===== src/rtl/column_fade_drawer.sv =====
// Column highlighter for the VGA path: per-key columns light on press, hold, then fade to
// background. The pixel path has two register stages between x/display_enabled and r/g/b.
module column_fade_drawer #(
  parameter int unsigned NUM_COLS    = 7,
  parameter int unsigned COL_WIDTH   = 91,
  parameter int unsigned HOLD_FRAMES = 4,
  parameter int unsigned FADE_STEP   = 32,
  parameter logic [23:0] BG_COLOR    = 24'hFFFFFF,
  parameter logic [23:0] HIT_COLOR   = 24'hDDDDDD,
  parameter logic [23:0] LINE_COLOR  = 24'h000000
) (
  input  logic                clk,
  input  logic                rst_n,
  input  logic                display_enabled_i,
  input  logic [9:0]          x_i,
  input  logic [8:0]          y_i,
  input  logic                frame_start_i,
  input  logic [NUM_COLS-1:0] key_array_i,
  output logic [7:0]          r_o,
  output logic [7:0]          g_o,
  output logic [7:0]          b_o
);

  localparam logic [8:0] IntMax   = 9'd256;
  localparam logic [8:0] FadeStep = 9'(FADE_STEP);
  localparam logic [7:0] HoldInit = 8'(HOLD_FRAMES);

  // Row position plays no part in the colour.
  logic unused_y;
  assign unused_y = ^y_i;

  logic [NUM_COLS-1:0] key_s1_q, key_s2_q, key_prev_q, key_rise;
  logic [NUM_COLS-1:0][8:0] intensity_q, intensity_d;
  logic [NUM_COLS-1:0][7:0] hold_q, hold_d;

  always_ff @(posedge clk or negedge rst_n) begin
    if (!rst_n) begin
      key_s1_q    <= '0;
      key_s2_q    <= '0;
      key_prev_q  <= '0;
      intensity_q <= '0;
      hold_q      <= '0;
    end else begin
      key_s1_q    <= key_array_i;
      key_s2_q    <= key_s1_q;
      key_prev_q  <= key_s2_q;
      intensity_q <= intensity_d;
      hold_q      <= hold_d;
    end
  end

  assign key_rise = key_s2_q & ~key_prev_q;

  // Intensity only moves on key activity or frame_start, so a fade never tears mid-frame.
  always_comb begin
    intensity_d = intensity_q;
    hold_d      = hold_q;
    for (int unsigned c = 0; c < NUM_COLS; c++) begin
      if (key_rise[c] || key_s2_q[c]) begin
        intensity_d[c] = IntMax;
        hold_d[c]      = HoldInit;
      end else if (frame_start_i) begin
        if (hold_q[c] != 8'd0) begin
          hold_d[c] = hold_q[c] - 8'd1;
        end else if (intensity_q[c] > FadeStep) begin
          intensity_d[c] = intensity_q[c] - FadeStep;
        end else begin
          intensity_d[c] = 9'd0;
        end
      end
    end
  end

  // Stage 1: column decode and intensity lookup.
  logic [3:0] col;
  logic       line_hit, out_of_grid;
  logic [8:0] int_sel;

  always_comb begin
    col      = '0;
    line_hit = 1'b0;
    int_sel  = '0;
    for (int unsigned k = 0; k < NUM_COLS; k++) begin
      if (32'(x_i) >= k * COL_WIDTH) col = 4'(k);
    end
    for (int unsigned k = 0; k <= NUM_COLS; k++) begin
      if (32'(x_i) == k * COL_WIDTH) line_hit = 1'b1;
    end
    out_of_grid = 32'(x_i) > NUM_COLS * COL_WIDTH;
    for (int unsigned c = 0; c < NUM_COLS; c++) begin
      if (col == 4'(c)) int_sel = intensity_q[c];
    end
  end

  logic       de_s1_q, line_s1_q, oog_s1_q;
  logic [8:0] int_s1_q;

  always_ff @(posedge clk or negedge rst_n) begin
    if (!rst_n) begin
      de_s1_q   <= 1'b0;
      line_s1_q <= 1'b0;
      oog_s1_q  <= 1'b0;
      int_s1_q  <= '0;
    end else begin
      de_s1_q   <= display_enabled_i;
      line_s1_q <= line_hit;
      oog_s1_q  <= out_of_grid;
      int_s1_q  <= int_sel;
    end
  end

  // Stage 2: blend; weights sum to 256 so I=0 and I=256 land exactly on BG and HIT.
  function automatic logic [7:0] blend(input logic [7:0] bg, input logic [7:0] hit,
                                       input logic [8:0] i);
    logic [16:0] acc;
    acc = 17'(bg) * 17'(IntMax - i) + 17'(hit) * 17'(i);
    return 8'(acc >> 8);
  endfunction

  logic [23:0] rgb_d, rgb_q;

  always_comb begin
    rgb_d = '0;
    if (de_s1_q) begin
      if (line_s1_q) begin
        rgb_d = LINE_COLOR;
      end else if (oog_s1_q) begin
        rgb_d = BG_COLOR;
      end else begin
        rgb_d = {blend(BG_COLOR[23:16], HIT_COLOR[23:16], int_s1_q),
                 blend(BG_COLOR[15:8],  HIT_COLOR[15:8],  int_s1_q),
                 blend(BG_COLOR[7:0],   HIT_COLOR[7:0],   int_s1_q)};
      end
    end
  end

  always_ff @(posedge clk or negedge rst_n) begin
    if (!rst_n) begin
      rgb_q <= '0;
    end else begin
      rgb_q <= rgb_d;
    end
  end

  assign r_o = rgb_q[23:16];
  assign g_o = rgb_q[15:8];
  assign b_o = rgb_q[7:0];

endmodule


===== config.mk =====
export PLATFORM = asap7
export DESIGN_NAME = column_fade_drawer
export DESIGN_NICKNAME = d
export VERILOG_FILES = /design/src/rtl/column_fade_drawer.sv
export SDC_FILE = /design/constraint.sdc
export NUM_CORES = 1
export LEC_CHECK = 0
export ABC_AREA = 1
export BUFFER_PORTS_ARGS = -buffer_cell BUFx2_ASAP7_75t_R
export CORE_ASPECT_RATIO = 1.1
export CORE_MARGIN = 1
export CORE_UTILIZATION = 25
export CORNER = BC
export CTS_BUF_LIST = BUFx4_ASAP7_75t_R
export DETAILED_ROUTE_END_ITERATION = 12
export SLEW_MARGIN = 20
export SYNTH_ARGS = -nofsm -noshare
export SYNTH_HDL_FRONTEND = slang
export SYNTH_SLANG_ARGS = --single-unit

===== constraint.sdc =====
# times in ps, capacitances in fF
create_clock -name clk -period 635 [get_ports clk]
set_input_delay 95.25 -clock clk [delete_from_list [all_inputs] [get_ports clk]]
set_output_delay 95.25 -clock clk [all_outputs]
set_load 5 [all_outputs]

==> impl_metrics.toml, run 1 <==
[clock_network]
cts_max_level = 4
clk_pin_slew_worst_paths_ps = 18
clock_tree.buffer_depth = 2
cts_inserted_buffers = 17
cts.repair.resized = 0
skew_pair_late_insertion_delay_ps = 57
cts_setup_buffers = 0
clk_root_buffer_cell = "BUFx4_ASAP7_75t_R"
ctsHoldBuffers = 0
cts_num_sinks = 114
cts_tree = "done"

[critical_path]
worst_ep_arrival_time_ps = 595
end_kind = "flop"
timing.reg2reg.setup_slack_ps = 82
critical_path.startpoint_type = "flop"
path_class = "reg -> reg"
worstPathCellList = "XOR2x2, INVx1, AO21x1, FAx1, AND3x1, NOR2x1, FAx1, XOR2x2, XOR2x2, FAx1, OA21x2, OA21x2, INVx1, OAI21x1, AOI21x1"
worstRegToRegCells = 15
slowest_stage = "DFFASRHQNx1_ASAP7_75t_R"
worstPathMaxFanout = 11
cp_slowest_stage_delay_ps = 87
critical_r2r_launch = "int_s1_q[6]"
r2r-end = "rgb_q[21]"
critPathRequiredTime_ps = 677

[power_and_ir_drop]
powerDensity_nw_per_um2 = 11400
pwr-share-comb_pct = 65.5
worst_vdd_drop_mv = 4.95
power_report.internal_total_mw = 0.740
share_clk_of_total_power_pct = 14.8
power_switching_share_pct = 45.7
share_seq_of_total_power_pct = 19.6
net-switching-power_mw = 0.624
power.leakage_nw = 59.9

[global_route]
maximum_number_of_pins_on_one_net_before_global_route_repair = 63
grtUsageTotal_pct = 4.41
globalRoute.totalOverflow = 0
grt_first_pass_wirelength_um = 3010
vias_in_the_first_global_route = 6440

[logic_synthesis]
synthTopCellsByArea = "DFFASRHQNx1_ASAP7_75t_R, NOR2x1_ASAP7_75t_R, INVx1_ASAP7_75t_R, OA21x2_ASAP7_75t_R, AND3x1_ASAP7_75t_R"
synth_area_um2 = 106
synthesis.instances = 772
yosys.area.top_type = "DFFASRHQNx1_ASAP7_75t_R"
async_sr_flop_fraction_pct = 100
synth_cell_types = 40
synth-seq-cells = 114
synth-main-ff-cell = "DFFASRHQNx1_ASAP7_75t_R"
syn_area_per_cell_um2 = 0.138
yosysTopAreaCellShare_pct = 40.6
yosysWarningCount = 1
synth_sequential_area_ratio_pct = 40.6

[finish]
fillers = 1880
nets = 971
storage_cell_area_um2 = 43.2
multiInputGateArea_um2 = 54.5
area.growth.synth_to_final_pct = 12.6
antennaDiodeCount = 0
final_area_um2 = 120
final_layout_size_suffix_gt1_share_pct = 26.2

[drt]
drt_drc = 0
dr_wl_m4_um = 113
drt_first_pass_iters = 4
wirelength_um = 1780
avgViaCountPerCell = 6.33
routed-via-count = 6904
ant_nets = 0
wl_m2_um = 765
m3RoutedLength_um = 878
route.detailed.wl_per_inst_um = 1.64
detailedRoute.firstIterationViolations = 121

[timing]
final.setup_skew_ps = 4.04
maxSlewViolCount = 0
hold_violations = 0
worstMarginPinSlew_ps = 140
period_share_pct = 87.2
achievable-frequency_mhz = 1810
timing.final.setup_violations = 0
finalSetupTns_ps = 0
finalCriticalPeriod_ps = 553
grt_setup_unrepaired = "false"
maxSlewHeadroom_pct = 56.3

[hold_path]
whs_path_depth = 1
hold_path_startpoint = "key_s1_q[0]"
holdPathEnd = "key_s2_q[0]"
hold_path_class = "reg -> reg"

[placement]
gp_congestion = 0.551
place.port_buffers = 44
place_hpwl_um = 1350
postPlaceCellArea_um2 = 117

[die]
dieWidth_um = 21.7
start_util_pct = 25.5
floorplan.rows = 79
floorplan.io_pins = 54
die_area_um2 = 512
placeableCoreArea_um2 = 418
dieHeight_um = 23.6

[status]
outcome = "finished clean"

[flow_run]
timing.max_cap.violations = 0
through the flow:
| stage | std cells | power, mW | hold slack, ps | setup slack, ps | utilization [%] |
|---|---|---|---|---|---|
| finish | 1091 | 1.36 | 29.4 | 81.6 | 28.7 |
| global route | 1091 | 1.43 | 30.2 | 60.1 | 28.7 |
| CTS | 1091 | 1.38 | 29.5 | 76.8 | 28.7 |
| detailed placement | 1059 | 1.17 | 31.1 | 79.5 | 27.9 |
| global placement | 1059 | 1.17 | 31.1 | 87.0 | 27.9 |
| floorplan | 885 | 1.11 | 30.8 | 134 | - |
cells in the mapped netlist (3+ instances only):
master and instances:
INVx1_ASAP7_75t_R 128, DFFASRHQNx1_ASAP7_75t_R 114, NOR2x1_ASAP7_75t_R 69, AND3x1_ASAP7_75t_R 58, OA21x2_ASAP7_75t_R 53, AND2x2_ASAP7_75t_R 45, AO21x1_ASAP7_75t_R 37, NAND2x1_ASAP7_75t_R 33
AOI21x1_ASAP7_75t_R 32, XOR2x2_ASAP7_75t_R 27, BUFx2_ASAP7_75t_R 23, FAx1_ASAP7_75t_R 21, OAI21x1_ASAP7_75t_R 17, XNOR2x2_ASAP7_75t_R 17, OR4x1_ASAP7_75t_R 12, AO22x1_ASAP7_75t_R 8
OAI22x1_ASAP7_75t_R 8, AND4x1_ASAP7_75t_R 7, AO32x1_ASAP7_75t_R 6, NAND2x2_ASAP7_75t_R 6, NAND3x1_ASAP7_75t_R 6, OA211x2_ASAP7_75t_R 6, OR5x1_ASAP7_75t_R 5, AND5x1_ASAP7_75t_R 4
AOI211x1_ASAP7_75t_R 4, INVx2_ASAP7_75t_R 3, OA22x2_ASAP7_75t_R 3
how the worst max path moves through the flow:
stage	endpoint	startpoint	cells after the start	slack [ps]
2_1_floorplan	rgb_q[21]	int_s1_q[8]	17	134
3_3_place_gp	rgb_q[21]	int_s1_q[6]	15	87
3_5_place_dp	rgb_q[21]	int_s1_q[6]	15	79
4_1_cts	rgb_q[21]	int_s1_q[6]	15	77
5_1_grt	rgb_q[21]	int_s1_q[6]	15	60
6_report	rgb_q[21]	int_s1_q[6]	15	82
power groups by stage:
stage | registers (mW) | logic (mW) | clock network (mW)
after floorplan | 0.264 | 0.849 | 0
after global placement | 0.273 | 0.895 | 0
after detailed placement | 0.274 | 0.901 | 0
after CTS | 0.268 | 0.901 | 0.207
after global routing | 0.270 | 0.940 | 0.215
final | 0.268 | 0.894 | 0.203
state kept, by name, summed over array words and instances (netlist names), 5 cells and up:
register	cells
rgb_q	8
intensity_q	28
hold_q	56
int_s1_q	5
key_s1_q	7
key_s2_q	7
cells in the final DEF (no fill, tap or decap), types with 3 or more instances in the layout:
| cell | count |
|---|---|
| AND2x2_ASAP7_75t_R | 45 |
| AND3x1_ASAP7_75t_R | 58 |
| AND4x1_ASAP7_75t_R | 7 |
| AND5x1_ASAP7_75t_R | 4 |
| AO21x1_ASAP7_75t_R | 37 |
| AO22x1_ASAP7_75t_R | 8 |
| AO32x1_ASAP7_75t_R | 6 |
| AOI211x1_ASAP7_75t_R | 4 |
| AOI21x1_ASAP7_75t_R | 32 |
| BUFx2_ASAP7_75t_R | 43 |
| BUFx4_ASAP7_75t_R | 17 |
| DFFASRHQNx1_ASAP7_75t_R | 114 |
| FAx1_ASAP7_75t_R | 21 |
| INVx1_ASAP7_75t_R | 128 |
| INVx2_ASAP7_75t_R | 5 |
| INVx3_ASAP7_75t_R | 6 |
| INVx5_ASAP7_75t_R | 6 |
| NAND2x1_ASAP7_75t_R | 33 |
| NAND2x2_ASAP7_75t_R | 6 |
| NAND3x1_ASAP7_75t_R | 6 |
| NOR2x1_ASAP7_75t_R | 69 |
| OA211x2_ASAP7_75t_R | 6 |
| OA21x2_ASAP7_75t_R | 53 |
| OA22x2_ASAP7_75t_R | 3 |
| OAI21x1_ASAP7_75t_R | 17 |
| OAI22x1_ASAP7_75t_R | 8 |
| OR4x1_ASAP7_75t_R | 12 |
| OR5x1_ASAP7_75t_R | 5 |
| TIEHIx1_ASAP7_75t_R | 114 |
| XNOR2x2_ASAP7_75t_R | 17 |
| XOR2x2_ASAP7_75t_R | 27 |
cell type report:
type	instances	share of cell area, %
tie cells	115	4.20
clock buffers	17	1.45
multi-input cells	494	45.4
flip-flops and latches	114	36.0
clock inverters	15	1.28
well taps	158	3.84
inverters	133	5.00
repair buffers	45	2.76
layer usage:
metal  GRT usage (%)  vias to the layer above  share of wire [%]
M7                 0                        -                  0
M6                 0                        0                  0
M4              1.46                       27                6.3
M5              1.00                        0                1.5
M2              10.5                     3973                 43
M1                 -                     2647                  -
M3              8.62                      257                 49
logic make-up after synthesis:
kind of cell / count (synthesis) / share of synthesized area, %
buffers and inverters: 162 / 8.14
xor gates and xnor gates: 46 / 6.96
and+or+nand+nor: 251 / 22.0
DFF: 114 / 40.6
AOI/OAI and AO/OA: 175 / 18.1
adders and majority gates: 22 / 4.15
other: 2 / 0.0822
worst max-delay path: cells and delay by family (launching register included):
family | cells | cell delay [ps]
compound gates | 5 | 91
xor+xnor | 3 | 107
fa+ha+maj | 3 | 181
buf+inv | 2 | 19
flops | 1 | 87
simple gates | 2 | 51
No activity file was read; power rests on OpenSTA's default activity.
==> inputs of run 2 (changes only) <==
--- a/config.mk
+++ b/config.mk
@@ -5,7 +5,6 @@
 export SDC_FILE = /design/constraint.sdc
 export NUM_CORES = 1
 export LEC_CHECK = 0
-export ABC_AREA = 1
 export BUFFER_PORTS_ARGS = -buffer_cell BUFx2_ASAP7_75t_R
 export CORE_ASPECT_RATIO = 1.1
 export CORE_MARGIN = 1
==> impl_metrics.toml, run 2 <==
[drt]
wirelength_um = 1840
route.detailed.wl_per_inst_um = 1.73
routed-via-count = 6802
avgViaCountPerCell = 6.42
drt_first_pass_iters = 4
detailedRoute.firstIterationViolations = 195
drt_drc = 0
ant_nets = 0

[timing]
finalSetupTns_ps = 0
holdWs_ps = 31.1
final.setup_skew_ps = 3.75
worstMarginPinSlew_ps = 220
period_share_pct = 94.5
timing.final.setup_violations = 0
final_critical_path_setup_slack_ps = 34.7
hold_violations = 0
maxSlewHeadroom_pct = 31.1
achievable-frequency_mhz = 1670
maxSlewViolCount = 0
finalCriticalPeriod_ps = 600
grt_setup_unrepaired = "false"

[placement]
gp_congestion = 0.537
detailedPlace.worstSlack_ps = 38.1
place.port_buffers = 44
place_hpwl_um = 1340

[power_and_ir_drop]
share_seq_of_total_power_pct = 20.5
worst_vdd_drop_mv = 6.02
share_clk_of_total_power_pct = 14.8
powerDensity_nw_per_um2 = 11100
p_total_mw = 1.33
pwr-share-comb_pct = 64.6
net-switching-power_mw = 0.569
power.leakage_nw = 61.1
power_report.internal_total_mw = 0.757
power_switching_share_pct = 42.9

[status]
outcome = "finished clean"

[clock_network]
skew_pair_late_insertion_delay_ps = 55
clk_pin_slew_worst_paths_ps = 17
clock_tree.buffer_depth = 2
cts_inserted_buffers = 17
cts_max_level = 4
cts_num_sinks = 114
cts_setup_buffers = 0
cts.repair.resized = 0
clk_root_buffer_cell = "BUFx4_ASAP7_75t_R"
ctsHoldBuffers = 0
cts_tree = "done"

[logic_synthesis]
yosysWarningCount = 1
synthesis.instances = 756
syn_area_per_cell_um2 = 0.141
yosys.area.top_type = "DFFASRHQNx1_ASAP7_75t_R"
synth_top_cells_by_count = "DFFASRHQNx1_ASAP7_75t_R, INVx1_ASAP7_75t_R, AND2x2_ASAP7_75t_R, OA21x2_ASAP7_75t_R, BUFx2_ASAP7_75t_R"
synthTopCellsByArea = "DFFASRHQNx1_ASAP7_75t_R, XNOR2x2_ASAP7_75t_R, OA21x2_ASAP7_75t_R, AND2x2_ASAP7_75t_R, FAx1_ASAP7_75t_R"
synth_cell_types = 40
synth_area_um2 = 107
yosysTopAreaCellShare_pct = 40.5
synth-seq-cells = 114
synth-main-ff-cell = "DFFASRHQNx1_ASAP7_75t_R"
cell_with_the_most_instances_after_synthesis = "DFFASRHQNx1_ASAP7_75t_R"
synth_sequential_area_ratio_pct = 40.5
async_sr_flop_fraction_pct = 100

[finish]
commonest_cells_after_routing_fill_and_taps_aside = "DFFASRHQNx1_ASAP7_75t_R, TIEHIx1_ASAP7_75t_R, INVx1_ASAP7_75t_R, AND2x2_ASAP7_75t_R, OA21x2_ASAP7_75t_R"
antennaDiodeCount = 0
area.growth.synth_to_final_pct = 11.6
nets = 937
reg_top3 = "hold_q: 56 flops, intensity_q: 28 flops, rgb_q: 8 flops"
final_layout_size_suffix_gt1_share_pct = 31.0
largest-register = "hold_q"
largest_reg_flops = 56

[global_route]
grtUsageTotal_pct = 4.50
vias_in_the_first_global_route = 6323
globalRoute.totalOverflow = 0
maximum_number_of_pins_on_one_net_before_global_route_repair = 75
grt_first_pass_wirelength_um = 3050

[die]
start_util_pct = 25.2
floorplan.io_pins = 54
die_area_um2 = 514
floorplan.rows = 80
placeableCoreArea_um2 = 425
dieWidth_um = 21.7
dieHeight_um = 23.7

[critical_path]
critPathRequiredTime_ps = 684
worst_ep_arrival_time_ps = 649
worstPathMaxFanout = 6
critical_r2r_launch = "int_s1_q[4]"
critical_path.startpoint = "int_s1_q[4]"
end_kind = "flop"
path_class = "reg -> reg"
critical_path.startpoint_type = "flop"

[flow_run]
timing.max_cap.violations = 0

[hold_path]
hold_path_startpoint = "key_s1_q[1]"
hold_path_class = "reg -> reg"
run 2: area by class of cell:
cell class	instances	area (µm²)
multi-input cells	501	55.7
clock inverters	13	1.05
clock buffers	19	1.94
fillers	1928	305
well taps	160	4.67
inverters	85	3.72
flip-flops and latches	114	43.2
repair buffers	52	3.92
tie cells	115	5.03
run 2: final timing paths:
kind,end,slack [ps],cells after the start
max reg2reg,rgb_q[21],35,18
min,key_s2_q[1],31,1
min in group asynchronous,key_s1_q[0],56,1
max,rgb_q[21],35,18
max in group asynchronous,rgb_q[19],459,2
min reg2reg,key_s2_q[1],31,1
run 2: cell families after synthesis:
| logic type | after synthesis | share of synthesized area [%] |
|---|---|---|
| compound gates | 174 | 18.6 |
| xor+xnor | 50 | 7.51 |
| fa+ha+maj | 24 | 4.38 |
| buf+inv | 139 | 7.34 |
| flops | 114 | 40.5 |
| other cells | 2 | 0.0819 |
| simple gates | 253 | 21.7 |
run 2: critical path: stages, from the launching register on:
cell	delay (ps)
DFFASRHQNx1_ASAP7_75t_R	49
AND4x2_ASAP7_75t_R	38
XNOR2x2_ASAP7_75t_R	29
FAx1_ASAP7_75t_R	67
INVx1_ASAP7_75t_R	27
MAJx2_ASAP7_75t_R	24
AO21x1_ASAP7_75t_R	14
XNOR2x2_ASAP7_75t_R	25
AO21x1_ASAP7_75t_R	19
FAx1_ASAP7_75t_R	28
BUFx3_ASAP7_75t_R	19
XNOR2x2_ASAP7_75t_R	25
XNOR2x2_ASAP7_75t_R	21
XNOR2x2_ASAP7_75t_R	27
FAx1_ASAP7_75t_R	64
MAJx2_ASAP7_75t_R	37
MAJx2_ASAP7_75t_R	21
OR5x1_ASAP7_75t_R	31
OA211x2_ASAP7_75t_R	26
run 2: power groups by stage:
| stage | logic, mW | clock network (mW) | registers, mW |
|---|---|---|---|
| after floorplan | 0.804 | 0 | 0.269 |
| after global placement | 0.853 | 0 | 0.277 |
| after detailed placement | 0.861 | 0 | 0.277 |
| after CTS | 0.861 | 0.201 | 0.272 |
| after global routing | 0.895 | 0.210 | 0.275 |
| final | 0.857 | 0.197 | 0.272 |
run 2: through the flow:
stage / instance area [µm²] / util (%) / std cells
finish: 119 / 28.1 / 1059
global route: 119 / 28.1 / 1059
CTS: 119 / 28.1 / 1059
detailed placement: 116 / 27.4 / 1027
global placement: 116 / 27.4 / 1027
floorplan: 112 / - / 869
run 2: layer usage:
layer / GRT usage (%) / routed length (µm)
M2: 10.1 / 742
M3: 9.13 / 934
M4: 1.59 / 128
M5: 1.15 / 32
M6: 0 / 0
M7: 0 / 0
==> inputs of run 3 (changes only) <==
--- a/config.mk
+++ b/config.mk
@@ -12,6 +12,7 @@
 export CORNER = BC
 export CTS_BUF_LIST = BUFx4_ASAP7_75t_R
 export DETAILED_ROUTE_END_ITERATION = 12
+export MAX_ROUTING_LAYER = M5
 export SLEW_MARGIN = 20
 export SYNTH_ARGS = -nofsm -noshare
 export SYNTH_HDL_FRONTEND = slang
==> impl_metrics.toml, run 3 (synthesis results as in run 2) <==
[global_route]
maximum_number_of_pins_on_one_net_before_global_route_repair = 75
grt_first_pass_wirelength_um = 3080
vias_in_the_first_global_route = 6400
globalRoute.totalOverflow = 0
grtUsageTotal_pct = 5.90

[drt]
drt_drc = 0
m3RoutedLength_um = 930
routed-via-count = 6684
detailedRoute.firstIterationViolations = 213
route.detailed.wl_per_inst_um = 1.74
drt_first_pass_iters = 4
wl_m2_um = 775
wirelength_um = 1840
dr_wl_m4_um = 99
avgViaCountPerCell = 6.31
ant_nets = 0

[critical_path]
worstPathCellList = "AND4x2, XNOR2x2, FAx1, INVx1, MAJx2, AO21x1, XNOR2x2, AO21x1, FAx1, BUFx3, XNOR2x2, XNOR2x2, XNOR2x2, FAx1, MAJx2, MAJx2, OR5x1, OA211x2"
critPathBufInv = 2
path_class = "reg -> reg"
cp_slowest_stage_delay_ps = 67
critPathRequiredTime_ps = 684
critical_path.startpoint_type = "flop"
worst_path_dominant_cell_family = "adder cells"
worstPathMaxFanout = 6
end_kind = "flop"
worst_ep_arrival_time_ps = 653
slowest_stage = "FAx1_ASAP7_75t_R"
cp_common_cell = "XNOR2x2_ASAP7_75t_R"

[finish]
largest_reg_flops = 56
area.growth.synth_to_final_pct = 11.7
reg_top3 = "hold_q: 56 flops, intensity_q: 28 flops, rgb_q: 8 flops"
nets = 938
final_layout_size_suffix_gt1_share_pct = 31.1
antennaDiodeCount = 0
largest-register = "hold_q"
finish.cell_count_without_fillers = 1060
commonest_cells_after_routing_fill_and_taps_aside = "DFFASRHQNx1_ASAP7_75t_R, TIEHIx1_ASAP7_75t_R, INVx1_ASAP7_75t_R, AND2x2_ASAP7_75t_R, OA21x2_ASAP7_75t_R"

[timing]
finalSetupTns_ps = 0
maxSlewHeadroom_pct = 5.71
final.setup_skew_ps = 3.47
finalCriticalPeriod_ps = 604
hold_violations = 0
timing.final.setup_violations = 0
maxSlewViolCount = 0
achievable-frequency_mhz = 1660
grt_setup_unrepaired = "false"
period_share_pct = 95.0
worstMarginPinSlew_ps = 302

[clock_network]
cts_tree = "done"
ctsHoldBuffers = 0
cts.repair.resized = 0
skew_pair_late_insertion_delay_ps = 55
cts_setup_buffers = 0
clock_tree.buffer_depth = 2
cts_max_level = 4
cts_inserted_buffers = 17
cts_num_sinks = 114
clk_pin_slew_worst_paths_ps = 18
clk_root_buffer_cell = "BUFx4_ASAP7_75t_R"

[placement]
gp_congestion = 0.573
place_hpwl_um = 1350
dp.cells = 1028
place.port_buffers = 44

[status]
outcome = "finished clean"

[power_and_ir_drop]
powerDensity_nw_per_um2 = 11100
worst_vdd_drop_mv = 7.24
power.leakage_nw = 61.2

[flow_run]
timing.max_cap.violations = 0

[die]
placeableCoreArea_um2 = 425
start_util_pct = 25.2
floorplan.rows = 80
die_area_um2 = 514
dieHeight_um = 23.7
dieWidth_um = 21.7
floorplan.io_pins = 54

[hold_path]
hold_path_class = "reg -> reg"
-- run 3: cell type report --
type / instances / area [µm²]
Tie cell: 115 / 5.03
Tap cell: 160 / 4.67
Clock inverter: 13 / 1.04
Multi-Input combinational cell: 501 / 55.7
Fill cell: 1905 / 305
Clock buffer: 19 / 1.94
Timing Repair Buffer: 53 / 4.01
Sequential cell: 114 / 43.2
Inverter: 85 / 3.72
-- run 3: final timing paths --
path	startpoint	endpoint	slack, ps	cells after the start
max in group asynchronous	rst_n	line_s1_q	461	2
min in group asynchronous	rst_n	key_s1_q[0]	41	1
max	int_s1_q[4]	rgb_q[21]	31	18
min	key_s1_q[2]	key_s2_q[2]	31	1
max reg2reg	int_s1_q[4]	rgb_q[21]	31	18
min reg2reg	key_s1_q[2]	key_s2_q[2]	31	1
-- run 3: stage by stage --
stage / cell area [µm²] / setup WS (ps) / hold WS (ps) / total power [mW] / utilization [%]
3_5_place_dp: 116 / 35.8 / 31.2 / 1.14 / 27.4
3_3_place_gp: 116 / 41.5 / 31.0 / 1.13 / 27.4
2_1_floorplan: 112 / 7.71 / 30.8 / 1.07 / -
6_report: 119 / 31.5 / 30.9 / 1.33 / 28.1
4_1_cts: 119 / 32.8 / 31.2 / 1.34 / 28.1
5_1_grt: 119 / 12.0 / 31.4 / 1.38 / 28.1
-- run 3: power breakdown --
part	switching (mW)	total, mW	internal, mW	leakage, nW
Sequential	0.0334	0.272	0.239	12.4
Clock	0.113	0.195	0.0817	2.18
Combinational	0.425	0.862	0.437	46.5
Total	0.572	1.33	0.757	61.2
-- run 3: worst register-to-register path, stage delays in order (launching register included) --
cell and delay, ps:
DFFASRHQNx1_ASAP7_75t_R 49, AND4x2_ASAP7_75t_R 38, XNOR2x2_ASAP7_75t_R 30, FAx1_ASAP7_75t_R 67, INVx1_ASAP7_75t_R 29, MAJx2_ASAP7_75t_R 25
AO21x1_ASAP7_75t_R 14, XNOR2x2_ASAP7_75t_R 25, AO21x1_ASAP7_75t_R 20, FAx1_ASAP7_75t_R 29, BUFx3_ASAP7_75t_R 20, XNOR2x2_ASAP7_75t_R 26
XNOR2x2_ASAP7_75t_R 21, XNOR2x2_ASAP7_75t_R 27, FAx1_ASAP7_75t_R 65, MAJx2_ASAP7_75t_R 37, MAJx2_ASAP7_75t_R 22, OR5x1_ASAP7_75t_R 32
OA211x2_ASAP7_75t_R 26
-- run 3: routing by layer --
| metal | vias up | track usage (%) | share of wire (%) |
|---|---|---|---|
| M7 | - | - | 0 |
| M6 | 0 | - | 0 |
| M5 | 0 | 1.18 | 1.8 |
| M4 | 22 | 1.32 | 5.4 |
| M3 | 199 | 9.18 | 51 |
| M2 | 3840 | 10.4 | 42 |
| M1 | 2623 | - | - |
